$ cat config.mk
export PLATFORM = asap7
export DESIGN_NAME = fsm_state_trace
export DESIGN_NICKNAME = d
export VERILOG_FILES = /design/src/rtl/fsm_state_trace.sv
export SDC_FILE = /design/constraint.sdc
export NUM_CORES = 1
export LEC_CHECK = 0
export BUFFER_PORTS_ARGS = -buffer_cell BUFx4_ASAP7_75t_R
export CORE_MARGIN = 0.75
export CORE_UTILIZATION = 55
export CORNER = BC
export DETAILED_ROUTE_END_ITERATION = 12
export PLACE_DENSITY_LB_ADDON = 0.05
export SLEW_MARGIN = 20
export SYNTH_ARGS = -nofsm -noshare
export SYNTH_HDL_FRONTEND = slang
export SYNTH_SLANG_ARGS = --single-unit
$ cat constraint.sdc
# times in ps, capacitances in fF
create_clock -name clk -period 480 [get_ports clk]
set_input_delay 24 -clock clk [delete_from_list [all_inputs] [get_ports clk]]
set_output_delay 24 -clock clk [all_outputs]
set_load 5 [all_outputs]
$ cat src/rtl/fsm_state_trace.sv
// ---------------------------------------------------------------------------
// fsm_state_trace
//
// Transition trace buffer for an upstream state machine. Every clock it
// samples the machine's 3-bit state code and its y output. Whenever the state
// code differs from the previously sampled one, the new {state, y, stamp}
// is written into a small FIFO. A reader pops entries with rd_en. Two sticky
// flags report dropped entries and illegal state codes.
//
// Ports
//   clk        in   rising-edge clock
//   reset      in   asynchronous, active-high reset
//   state_in   in   [2:0] current state from the upstream FSM
//   y_in       in   upstream y output, sampled together with state_in
//   rd_en      in   read request; pops one entry when the FIFO is non-empty
//   rd_valid   out  one-cycle pulse: rd_state/rd_y/rd_stamp hold a popped entry
//   rd_state   out  [2:0] logged state code
//   rd_y       out  logged y
//   rd_stamp   out  [STAMP_W-1:0] cycle stamp of the logged transition
//   count      out  [$clog2(DEPTH):0] occupancy, 0..DEPTH
//   empty      out  count == 0
//   full       out  count == DEPTH
//   overflow   out  sticky: at least one transition was dropped
//   illegal    out  sticky: an illegal state code was logged
//
// Handshake: rd_en is a request, not a valid/ready pair. A request made in
// the cycle before an edge with count > 0 yields rd_valid = 1 with data after
// that edge; a request while empty is ignored and the rd_* data holds.
// ---------------------------------------------------------------------------
module fsm_state_trace #(
    parameter int          DEPTH       = 8,
    parameter int          STAMP_W     = 8,
    parameter logic [2:0]  RESET_STATE = 3'b000,
    parameter logic [7:0]  LEGAL_MASK  = 8'b0001_1111
) (
    input  logic                     clk,
    input  logic                     reset,
    input  logic [2:0]               state_in,
    input  logic                     y_in,
    input  logic                     rd_en,
    output logic                     rd_valid,
    output logic [2:0]               rd_state,
    output logic                     rd_y,
    output logic [STAMP_W-1:0]       rd_stamp,
    output logic [$clog2(DEPTH):0]   count,
    output logic                     empty,
    output logic                     full,
    output logic                     overflow,
    output logic                     illegal
);

    localparam int PW = $clog2(DEPTH);
    localparam int CW = PW + 1;
    localparam int EW = 3 + 1 + STAMP_W;

    // Registered state
    logic [2:0]         prev_q;
    logic [STAMP_W-1:0] stamp_q;
    logic [PW-1:0]      wptr_q, wptr_d;
    logic [PW-1:0]      rptr_q, rptr_d;
    logic [CW-1:0]      count_q, count_d;
    logic               overflow_q, overflow_d;
    logic               illegal_q, illegal_d;
    logic               rd_valid_q, rd_valid_d;
    logic [EW-1:0]      rd_data_q, rd_data_d;
    logic [EW-1:0]      mem_q [DEPTH];

    // Combinational control
    logic evt;
    logic pop;
    logic push;
    logic drop;
    logic is_full;

    always_comb begin
        evt        = (state_in != prev_q);
        is_full    = (count_q == CW'(DEPTH));
        // No bypass: a read while empty is ignored even if a push arrives.
        pop        = rd_en && (count_q != '0);
        // When full, a push only fits if a pop frees the head in the same cycle.
        push       = evt && (!is_full || pop);
        drop       = evt && is_full && !pop;

        count_d    = count_q;
        wptr_d     = wptr_q;
        rptr_d     = rptr_q;
        overflow_d = overflow_q | drop;
        illegal_d  = illegal_q | (evt && !LEGAL_MASK[state_in]);
        rd_valid_d = pop;
        rd_data_d  = rd_data_q;

        if (push) begin
            wptr_d = wptr_q + PW'(1);
        end
        if (pop) begin
            rptr_d    = rptr_q + PW'(1);
            rd_data_d = mem_q[rptr_q];
        end
        if (push && !pop) begin
            count_d = count_q + CW'(1);
        end else if (pop && !push) begin
            count_d = count_q - CW'(1);
        end
    end

    always_ff @(posedge clk or posedge reset) begin
        if (reset) begin
            prev_q     <= RESET_STATE;
            stamp_q    <= '0;
            wptr_q     <= '0;
            rptr_q     <= '0;
            count_q    <= '0;
            overflow_q <= 1'b0;
            illegal_q  <= 1'b0;
            rd_valid_q <= 1'b0;
            rd_data_q  <= '0;
        end else begin
            prev_q     <= state_in;
            stamp_q    <= stamp_q + STAMP_W'(1);
            wptr_q     <= wptr_d;
            rptr_q     <= rptr_d;
            count_q    <= count_d;
            overflow_q <= overflow_d;
            illegal_q  <= illegal_d;
            rd_valid_q <= rd_valid_d;
            rd_data_q  <= rd_data_d;
        end
    end

    // Storage needs no reset: occupancy and pointers define which entries
    // are live. The stamp logged is the value before this edge's increment.
    always_ff @(posedge clk) begin
        if (push) begin
            mem_q[wptr_q] <= {state_in, y_in, stamp_q};
        end
    end

    assign rd_valid = rd_valid_q;
    assign rd_state = rd_data_q[EW-1 -: 3];
    assign rd_y     = rd_data_q[STAMP_W];
    assign rd_stamp = rd_data_q[STAMP_W-1:0];
    assign count    = count_q;
    assign empty    = (count_q == '0);
    assign full     = (count_q == CW'(DEPTH));
    assign overflow = overflow_q;
    assign illegal  = illegal_q;

endmodule

==> results of run 1 <==
[synthesized netlist by cell type, drive strengths merged (2+ instances only)]
library cell / instances / area share
AOI21: 66 / 0.080
OR2: 3 / 0.0030
AND2: 7 / 0.0063
OR4: 3 / 0.0033
XNOR2: 8 / 0.013
AND3: 10 / 0.0090
NAND3: 2 / 0.0047
DFFHQN: 96 / 0.29
AO33: 16 / 0.024
OA31: 12 / 0.027
NOR2: 6 / 0.0060
OA21: 10 / 0.011
BUF: 75 / 0.075
OAI21: 7 / 0.0084
XOR2: 4 / 0.0066
OR3: 7 / 0.0065
INV: 61 / 0.028
AND4: 98 / 0.10
NAND2: 92 / 0.083
DFFASRHQN: 36 / 0.14
AO21: 42 / 0.040
OA211: 10 / 0.012
OR5: 9 / 0.011
[kinds of logic after synthesis]
group           Yosys count
xor+xnor                 12
fa+ha+maj                 1
buf+inv                 136
other cells               1
compound gates          164
flops                   132
simple gates            238
[sequential cells by signal, summed over array words and instances, names as in the netlist]
name       flops
mem_q         96
prev_q         3
rd_data_q     12
overflow       1
rd_valid       1
illegal        1
stamp_q        8
count          4
wptr_q         3
rptr_q         3
[worst max-delay path: cells and delay by family (launching register included)]
family / cells / cell delay [ps]
simple gates: 3 / 125
flops: 1 / 67
xor+xnor: 1 / 18
[final cells by class]
type	count	share of cell area
clock inverter	1	0.000702
tie	36	0.0152
inverter	61	0.0258
tap	96	0.0270
sequential	132	0.401
timing repair buffer	43	0.0435
multi-input combinational	415	0.435
clock buffer	31	0.0518
[per-layer routing]
layer | vias up | track usage
M7 | - | 0
M6 | 0 | 0
M4 | 34 | 0.0339
M2 | 3621 | 0.273
M5 | 0 | 0.0236
M3 | 294 | 0.227
M1 | 2413 | -
[how the worst max path moves through the flow]
stage | slack (ps) | endpoint | cells past startpoint | startpoint
finish | 203 | wptr_q[1]$_DFFE_PP0P_ | 4 | count[2]$_DFFE_PP0P_
global route | 199 | wptr_q[1]$_DFFE_PP0P_ | 4 | count[2]$_DFFE_PP0P_
CTS | 221 | wptr_q[1]$_DFFE_PP0P_ | 4 | prev_q[2]$_DFF_PP0_
detailed placement | 215 | wptr_q[1]$_DFFE_PP0P_ | 5 | state_in[1]
global placement | 219 | mem_q[4][4]$_DFFE_PP_ | 5 | state_in[1]
floorplan | 245 | count[2]$_DFFE_PP0P_ | 10 | count[0]$_DFFE_PP0P_
[power by group through the flow]
stage / logic [mW] / registers, mW / clock network [mW]
after CTS: 0.971 / 0.925 / 0.466
after detailed placement: 0.968 / 0.937 / 0
final: 0.977 / 0.924 / 0.464
after floorplan: 0.910 / 0.898 / 0
after global placement: 0.959 / 0.933 / 0
after global routing: 1.02 / 0.937 / 0.481
[timing repair]
item / CTS / global route
setup buffers: 0 / 0
endpoints found under the hold margin: 60 / 0
hold buffers: 11 / 0
[metrics by stage]
step           total power [mW]  instance area (um^2)   util  instances  hold WS (ps)
6_report                   2.37                   104  0.606        815          5.23
5_1_grt                    2.44                   104  0.606        815          4.76
4_1_cts                    2.36                   103  0.602        813          5.69
3_5_place_dp               1.90                  96.9  0.565        770          35.7
3_3_place_gp               1.89                  96.9  0.565        770          35.4
2_1_floorplan              1.81                  98.3      -        719          14.0
==> qor.log, run 1 <==
qor: run_status.outcome completed
qor: power.p_sw 848 uW
qor: critical_path.critical_path.max_fanout 97
qor: yosys.synthDistinctLibCells 40
qor: timing.setup_total_negative_slack 0 ps
qor: timing.worst_slack 203 ps
qor: yosys.synth_seq_cells 132
qor: global_route.largest_net_degree_at_the_start_of_global_routing 100
qor: cells_and_area.register_area 41.6 um^2
qor: critical_path.ff2ff_path_depth 4
qor: die.die-area 218 um^2
qor: flow_run.drv_cap 0
qor: cells_and_area.antennaDiodeCount 0
qor: yosys.synth.avg_cell_area 0.141 um^2
qor: yosys.synth_async_sr_flop_share 0.273
qor: yosys.yosys.area_share.xor_xnor 0.0200
qor: clocking.tritoncts done
qor: clocking.cts.htree.levels 4
qor: timing.maximum_clock_frequency 3610 MHz
qor: min_path.min_path_type in2async
qor: place.dp_slack 215 ps
qor: detailed_routing.wl_m4 153 um
qor: critical_path.timing.reg2reg.setup_slack 203 ps
qor: global_route.grt_pass1_wl 3020 um
qor: global_route.grt_pass1_vias 5731
qor: detailed_routing.dr.pass1.iters 4
qor: critical_path.setup.worst_path.start_class register
qor: timing.fin_max_slew_vios 0
qor: critical_path.crit_path_cell_trace NAND3x2 > OR2x4 > AND3x1 > XNOR2x1
qor: critical_path.worstSetupEndpointType register
qor: detailed_routing.wl 1920 um
qor: detailed_routing.initialDrtViolationCount 229
qor: cells_and_area.most_common_cell_after_layout_fill_and_taps_aside DFFHQNx1
qor: cells_and_area.area_growth_syn_to_layout 7.32%
qor: clocking.ctsLongestPathBuffers 2
qor: power.switching_share_of_total_power 0.359
qor: power.p_leak 59.8 nW
qor: timing.worstMarginPinSlew 192 ps
qor: die.floorplan.io_pins 28
qor: die.initial_core_util 0.564
qor: power.power_report.internal_total 1.52 mW
qor: cells_and_area.multi_input_area 45.2 um^2
qor: power.power_frac_clock 0.196
qor: cells_and_area.n_fill_cell 922
qor: timing.hold_violations 0
qor: global_route.grt-ovfl-total 0
qor: clocking.clock-root-buffer BUFx4
qor: die.die_width 14.8 um
qor: detailed_routing.drc 0
qor: timing.layout_min_cycle_time 277 ps
qor: timing.skew 3.99 ps
qor: power.power_per_standard_cell_area 22800 nW/um^2
qor: die.dieHeight 14.8 um
qor: detailed_routing.routedWlPerCell 2.36 um
qor: yosys.yosysWarningCount 1
qor: yosys.complex_gate_fraction_of_the_synthesized_area 0.204
qor: place.buffers_added_on_ports 27
qor: critical_path.cp_peak_stage_delay 67 ps
qor: yosys.proportion_of_synthesized_chip_area_in_sequential_cells 0.430
qor: cells_and_area.layout.cells.most_common_list 96 x DFFHQNx1, 92 x NAND2x1, 88 x AND4x1
qor: detailed_routing.detail_route.wirelength.m2 778 um
qor: yosys.synthSimpleGateAreaFrac 0.241
qor: critical_path.path_class reg2reg
qor: detailed_routing.m3_wirelength 966 um
qor: yosys.largest_family_of_logic_cells_by_synthesized_area simple AND/OR/NAND/NOR gates
qor: clocking.clkSlewWorstSetupHoldPaths 11 ps
qor: die.core_region_area 171 um^2
qor: yosys.mappedNetlistArea 96.8 um^2
qor: power.seq_power_share 0.391
qor: yosys.synthAdderAreaFrac 0.00211
qor: clocking.worst_skew_pair.late_latency 62 ps
qor: cells_and_area.nets 714
qor: global_route.combined_global_route_utilization_of_all_metal_layers 0.114
qor: detailed_routing.routed-via-count 6362
qor: timing.timing.final.crit_share 0.577
qor: clocking.postCtsResizedCells 0
qor: detailed_routing.avgViaCountPerCell 7.81
qor: critical_path.critPathRequiredTime 526 ps
qor: yosys.synth_ff_type DFFHQNx1
qor: critical_path.rr_startpoint count[2]$_DFFE_PP0P_
qor: detailed_routing.routed.top_layer M5
qor: clocking.cts_made_buffers 17
qor: critical_path.crit_path_top_delay_cell DFFASRHQNx1
qor: critical_path.worstPathArrival 323 ps
qor: place.gp_congestion 0.557
qor: place.place.detailed.hpwl 1190 um
qor: timing.timing.slew.headroom 0.401
qor: cells_and_area.final_layout_size_suffix_gt1_frac 0.246
qor: detailed_routing.antenna_violating_nets_left 0
qor: yosys.synthCells 684
qor: timing.setup_viol_count_final 0
qor: clocking.clock-sinks 132
qor: timing.grt_setup_unrepaired false
qor: die.num_rows 48
qor: power.comb_power_share 0.413
qor: critical_path.timing.rr.end wptr_q[1]$_DFFE_PP0P_
qor: power.ir_drop 0.00465 V
(Power assumes the default switching activity.)
==> run 2, diff against run 1 <==
clock period = 275 ps   (was 480 ps; I/O delays follow)
==> run 2 against run 1 <==
Against the previous run:
- hold slack worse by 2.1 ps
- power up 77%
- clock-buffer cell count down 4
- critical endpoint is now count[2]$_DFFE_PP0P_
- sequential power up 73%
- critical path type unchanged
- clock power up 84%
- sequential share of layout area down 0.52 points
- first-iteration DRC count down 45%
==> qor.log, run 2 (synthesized netlist as in run 1, its figures left out) <==
qor: power.ir_drop 0.00845 V
qor: detailed_routing.antenna_violating_nets_left 0
qor: place.place.detailed.hpwl 1300 um
qor: timing.finalHoldWorstSlack 3.09 ps
qor: clocking.cts.repair_timing.setup_buffer_count 0
qor: critical_path.critical_path.max_fanout 7
qor: timing.timing.slew.headroom 0.574
qor: clocking.worst_skew_pair.late_latency 65 ps
qor: timing.fin_max_slew_vios 0
qor: run_status.outcome completed
qor: timing.maximum_clock_frequency 4130 MHz
qor: timing.timing.final.crit_share 0.880
qor: global_route.grt_pass1_wl 3080 um
qor: critical_path.path_class reg2reg
qor: clocking.postCtsResizedCells 0
qor: place.placed_cell_area 98.4 um^2
qor: cells_and_area.multi_input_area 45.2 um^2
qor: clocking.holdBufCountCts 14
qor: critical_path.rr_startpoint count[3]$_DFFE_PP0P_
qor: clocking.tritoncts done
qor: detailed_routing.routedWlPerCell 2.39 um
qor: critical_path.ff2ff_path_depth 9
qor: die.core_region_area 171 um^2
qor: detailed_routing.dr.pass1.iters 4
qor: timing.hold_violations 0
qor: global_route.grt_pass1_vias 5657
qor: place.buffers_added_on_ports 27
qor: cells_and_area.final_layout_size_suffix_gt1_frac 0.262
qor: die.die-area 218 um^2
qor: timing.layout_min_cycle_time 242 ps
qor: timing.skew 5.35 ps
qor: clocking.clkSlewWorstSetupHoldPaths 11 ps
qor: detailed_routing.drc 0
qor: die.floorplan.io_pins 28
qor: min_path.timing.hold.worst.start state_in[0]
qor: cells_and_area.stdcell_area 105 um^2
qor: global_route.combined_global_route_utilization_of_all_metal_layers 0.116
qor: place.gp_congestion 0.587
qor: cells_and_area.area_growth_syn_to_layout 8.73%
qor: timing.setup_viol_count_final 0
qor: place.dp.cells 783
qor: cells_and_area.nets 729
qor: detailed_routing.initialDrtViolationCount 127
qor: cells_and_area.antennaDiodeCount 0
qor: cells_and_area.layout.cells.most_common_list 96 x DFFHQNx1, 92 x NAND2x1, 88 x AND4x1
qor: power.p_leak 61.1 nW
qor: cells_and_area.largestRegisters mem_q x96, rd_data_q x12, stamp_q x8
qor: cells_and_area.top_register mem_q
qor: power.power_per_standard_cell_area 39700 nW/um^2
qor: clocking.clock-root-buffer BUFx4
qor: cells_and_area.instances_no_fill 830
qor: critical_path.setup.worst_path.start_class register
qor: global_route.grt-ovfl-total 0
qor: timing.grt_setup_unrepaired false
qor: cells_and_area.post-route-util 0.614
qor: cells_and_area.register_area 41.6 um^2
qor: power.fin_total_pwr 4.18 mW
qor: clocking.cts.htree.levels 4
qor: critical_path.startpoint count[3]$_DFFE_PP0P_
qor: cells_and_area.largest_register_ff_count 96
qor: clocking.ctsLongestPathBuffers 2
qor: die.initial_core_util 0.564
qor: min_path.timing.hold.worst_path_depth 4
qor: critical_path.critPathRequiredTime 322 ps
qor: cells_and_area.most_common_cell_after_layout_fill_and_taps_aside DFFHQNx1
qor: detailed_routing.wl 1990 um
qor: detailed_routing.routed-via-count 6509
qor: min_path.min_path_type in2reg
qor: flow_run.drv_cap 0
qor: global_route.largest_net_degree_at_the_start_of_global_routing 48
qor: die.die_width 14.8 um
qor: timing.setup_total_negative_slack 0 ps
qor: die.num_rows 48
qor: clocking.cts_made_buffers 17
qor: critical_path.worstSetupEndpointType register
qor: die.dieHeight 14.8 um
qor: detailed_routing.avgViaCountPerCell 7.84
qor: place.dp_slack 36.8 ps
qor: critical_path.worstPathArrival 289 ps
qor: timing.worst_slack 33.0 ps
qor: clocking.clock-sinks 132
qor: cells_and_area.n_fill_cell 872
qor: timing.worstMarginPinSlew 136 ps
[run 2: cell types whose count changed in the layout (fill, tap and decap cells not counted), moves of 2 or more]
cell / before / now
BUFx16f: 2 / 0
BUFx2: 17 / 19
BUFx24: 0 / 2
BUFx8: 3 / 0
BUFx6f: 1 / 6
BUFx3: 2 / 10
INVx3: 1 / 4
[run 2: final cells by class]
cell class,instances,area share
Inverter,61,0.0255
Tie cell,36,0.0150
Multi-Input combinational cell,415,0.429
Clock inverter,5,0.00360
Tap cell,96,0.0266
Clock buffer,27,0.0509
Timing Repair Buffer,58,0.0532
Sequential cell,132,0.396
[run 2: path summary, 6_finish.rpt]
kind / end / slack (ps)
max: count[2]$_DFFE_PP0P_ / 33
min: prev_q[0]$_DFF_PP0_ / 3
max reg2reg: count[2]$_DFFE_PP0P_ / 33
min reg2reg: mem_q[6][4]$_DFFE_PP_ / 37
max in group asynchronous: stamp_q[6]$_DFF_PP0_ / 195
min in group asynchronous: rptr_q[2]$_DFFE_PP0P_ / 10
[run 2: power by group]
group / switching (mW) / leakage, nW / total (mW) / internal (mW)
registers: 0.289 / 18.5 / 1.60 / 1.31
logic: 0.911 / 37.3 / 1.73 / 0.816
clock network: 0.302 / 5.33 / 0.852 / 0.550
[run 2: critical path: stages (launching register included)]
cell         delay, ps
DFFASRHQNx1         60
AND4x1              37
OAI22x1             20
NOR2x1              11
INVx1               10
FAx1                28
INVx1               13
AND2x2              18
OAI21x1              5
AND4x1              24
[run 2: routing by layer]
layer	up-vias	routed length [um]	global-route usage
M1	2442	-	-
M2	3671	812	0.285
M3	372	975	0.222
M4	22	172	0.0365
M5	2	20	0.0224
M6	0	4	0
M7	-	0	0
==> run 3, diff against run 2 <==
CORE_MARGIN = 1   (was 0.75)
==> run 3 against run 2 <==
Against the previous run:
- via count barely moved
- critical path depth did not move
- clock skew fell by 1.6 ps
- sequential cell count did not move
- die area rose by 6.9%
- maximum frequency fell by 0.22%
- critical endpoint unchanged
- worst setup slack got worse by 0.54 ps
- hold slack got worse by 1.8 ps
==> qor.log, run 3 (synthesized netlist as in run 1, its figures left out) <==
qor: run_status.outcome completed
qor: global_route.largest_net_degree_at_the_start_of_global_routing 44
qor: cells_and_area.largestRegisters mem_q x96, rd_data_q x12, stamp_q x8
qor: timing.hold_violations 0
qor: critical_path.critical_path.max_fanout 7
qor: place.buffers_added_on_ports 27
qor: clocking.cts.htree.levels 4
qor: detailed_routing.antenna_violating_nets_left 0
qor: detailed_routing.initialDrtViolationCount 167
qor: min_path.timing.hold.worst_path_depth 4
qor: critical_path.critPathRequiredTime 324 ps
qor: timing.worstMarginPinSlew 104 ps
qor: timing.timing.slew.headroom 0.674
qor: detailed_routing.detail_route.wirelength.m2 788 um
qor: critical_path.worstSetupEndpointType register
qor: critical_path.worstPathArrival 291 ps
qor: clocking.cts.repair_timing.setup_buffer_count 0
qor: detailed_routing.routed-via-count 6507
qor: cells_and_area.area_growth_syn_to_layout 8.30%
qor: global_route.grt_pass1_wl 3110 um
qor: die.dieHeight 15.3 um
qor: cells_and_area.final_layout_size_suffix_gt1_frac 0.261
qor: timing.skew 3.70 ps
qor: min_path.timing.hold.worst_endpoint prev_q[1]$_DFF_PP0_
qor: min_path.timing.hold.worst.start state_in[1]
qor: critical_path.timing.reg2reg.setup_slack 32 ps
qor: critical_path.setup.worst_path.start_class register
qor: timing.fin_max_slew_vios 0
qor: timing.setup_total_negative_slack 0 ps
qor: cells_and_area.stdcell_area 105 um^2
qor: global_route.grt_use_m3 0.206
qor: detailed_routing.wl_m4 199 um
qor: cells_and_area.nets 728
qor: die.num_rows 48
qor: detailed_routing.drc 0
qor: cells_and_area.post-route-util 0.611
qor: global_route.groute.layer.m2.usage 0.260
qor: cells_and_area.layout.cells.most_common_list 96 x DFFHQNx1, 92 x NAND2x1, 88 x AND4x1
qor: global_route.most_used_layer_global_route M2
qor: timing.timing.final.crit_share 0.882
qor: min_path.min_path_type in2reg
qor: detailed_routing.wl 1980 um
qor: timing.finalHoldWorstSlack 1.30 ps
qor: cells_and_area.top_register mem_q
qor: power.ir_drop 0.00957 V
qor: detailed_routing.routedWlPerCell 2.38 um
qor: clocking.clock-sinks 132
qor: cells_and_area.largest_register_ff_count 96
qor: clocking.cts_made_buffers 17
qor: cells_and_area.most_common_cell_after_layout_fill_and_taps_aside DFFHQNx1
qor: clocking.clkSlewWorstSetupHoldPaths 11 ps
qor: timing.maximum_clock_frequency 4120 MHz
qor: critical_path.timing.rr.end count[2]$_DFFE_PP0P_
qor: die.die-area 233 um^2
qor: critical_path.path_class reg2reg
qor: global_route.combined_global_route_utilization_of_all_metal_layers 0.107
qor: global_route.grt_pass1_vias 5962
qor: global_route.grt-ovfl-total 0
qor: clocking.clock-root-buffer BUFx4
qor: clocking.ctsLongestPathBuffers 2
qor: place.gp_congestion 0.583
qor: critical_path.rr_startpoint count[3]$_DFFE_PP0P_
qor: die.core_region_area 171 um^2
qor: global_route.m4_usage 0.0398
qor: place.place.detailed.hpwl 1300 um
qor: power.power_per_standard_cell_area 39500 nW/um^2
qor: clocking.tritoncts done
qor: power.p_leak 60.6 nW
qor: timing.grt_setup_unrepaired false
qor: critical_path.ff2ff_path_depth 9
qor: timing.layout_min_cycle_time 243 ps
qor: place.placed_cell_area 98.3 um^2
qor: detailed_routing.avgViaCountPerCell 7.85
qor: flow_run.drv_cap 0
qor: power.fin_total_pwr 4.14 mW
qor: detailed_routing.dr.pass1.iters 4
qor: die.initial_core_util 0.564
qor: detailed_routing.m3_wirelength 962 um
qor: clocking.worst_skew_pair.late_latency 62 ps
qor: timing.setup_viol_count_final 0
qor: cells_and_area.antennaDiodeCount 0
qor: die.floorplan.io_pins 28
qor: die.die_width 15.3 um
[run 3: changes by cell type in the layout (fill, tap and decap cells not counted), sizes merged]
cell and delta:
BUF -1
[run 3: worst max-delay path by stage]
| stage | startpoint | to | slack, ps | cells after the start |
|---|---|---|---|---|
| finish | count[3]$_DFFE_PP0P_ | count[2]$_DFFE_PP0P_ | 32 | 9 |
| detailed placement | count[3]$_DFFE_PP0P_ | count[2]$_DFFE_PP0P_ | 36 | 9 |
| floorplan | count[0]$_DFFE_PP0P_ | count[2]$_DFFE_PP0P_ | 40 | 10 |
| CTS | count[3]$_DFFE_PP0P_ | count[2]$_DFFE_PP0P_ | 35 | 9 |
| global placement | count[3]$_DFFE_PP0P_ | count[2]$_DFFE_PP0P_ | 43 | 9 |
| global route | count[3]$_DFFE_PP0P_ | count[2]$_DFFE_PP0P_ | 27 | 9 |
[run 3: cell type report]
class / count / area (um^2)
repair buffers: 57 / 5.47
well taps: 96 / 2.80
inverters: 61 / 2.68
multi-input cells: 415 / 45.2
clock buffers: 27 / 5.06
clock inverters: 5 / 0.394
flip-flops and latches: 132 / 41.6
tie cells: 36 / 1.57
fillers: 885 / 66.7
[run 3: metrics by stage]
stage,setup WS [ps],instances
2_1_floorplan,39.9,719
3_3_place_gp,42.5,783
3_5_place_dp,36.3,783
4_1_cts,34.6,828
5_1_grt,26.7,829
6_report,32.5,829
[run 3: timing repair]
item                                   4_1_cts  5_1_grt
endpoints found under the hold margin       72        1
hold buffers                                13        1
gates resized for setup                      0        0
[run 3: routing by layer]
metal	vias to the layer above	part of all wire
M1	2441	-
M2	3665	0.40
M3	376	0.49
M4	25	0.10
M5	0	0.013
M6	0	0
M7	-	0
[run 3: critical path: stages, from the launching register on]
cell and delay [ps]:
DFFASRHQNx1 61, AND4x1 37, OAI22x1 20, NOR2x1 11, INVx1 10, FAx1 28
INVx1 14, AND2x2 18, OAI21x1 5, AND4x1 24
[run 3: power by group]
| group | internal, mW | total (mW) | switching (mW) |
|---|---|---|---|
| logic | 0.815 | 1.73 | 0.912 |
| clock network | 0.516 | 0.813 | 0.296 |
| registers | 1.31 | 1.60 | 0.290 |
| total | 2.64 | 4.14 | 1.50 |
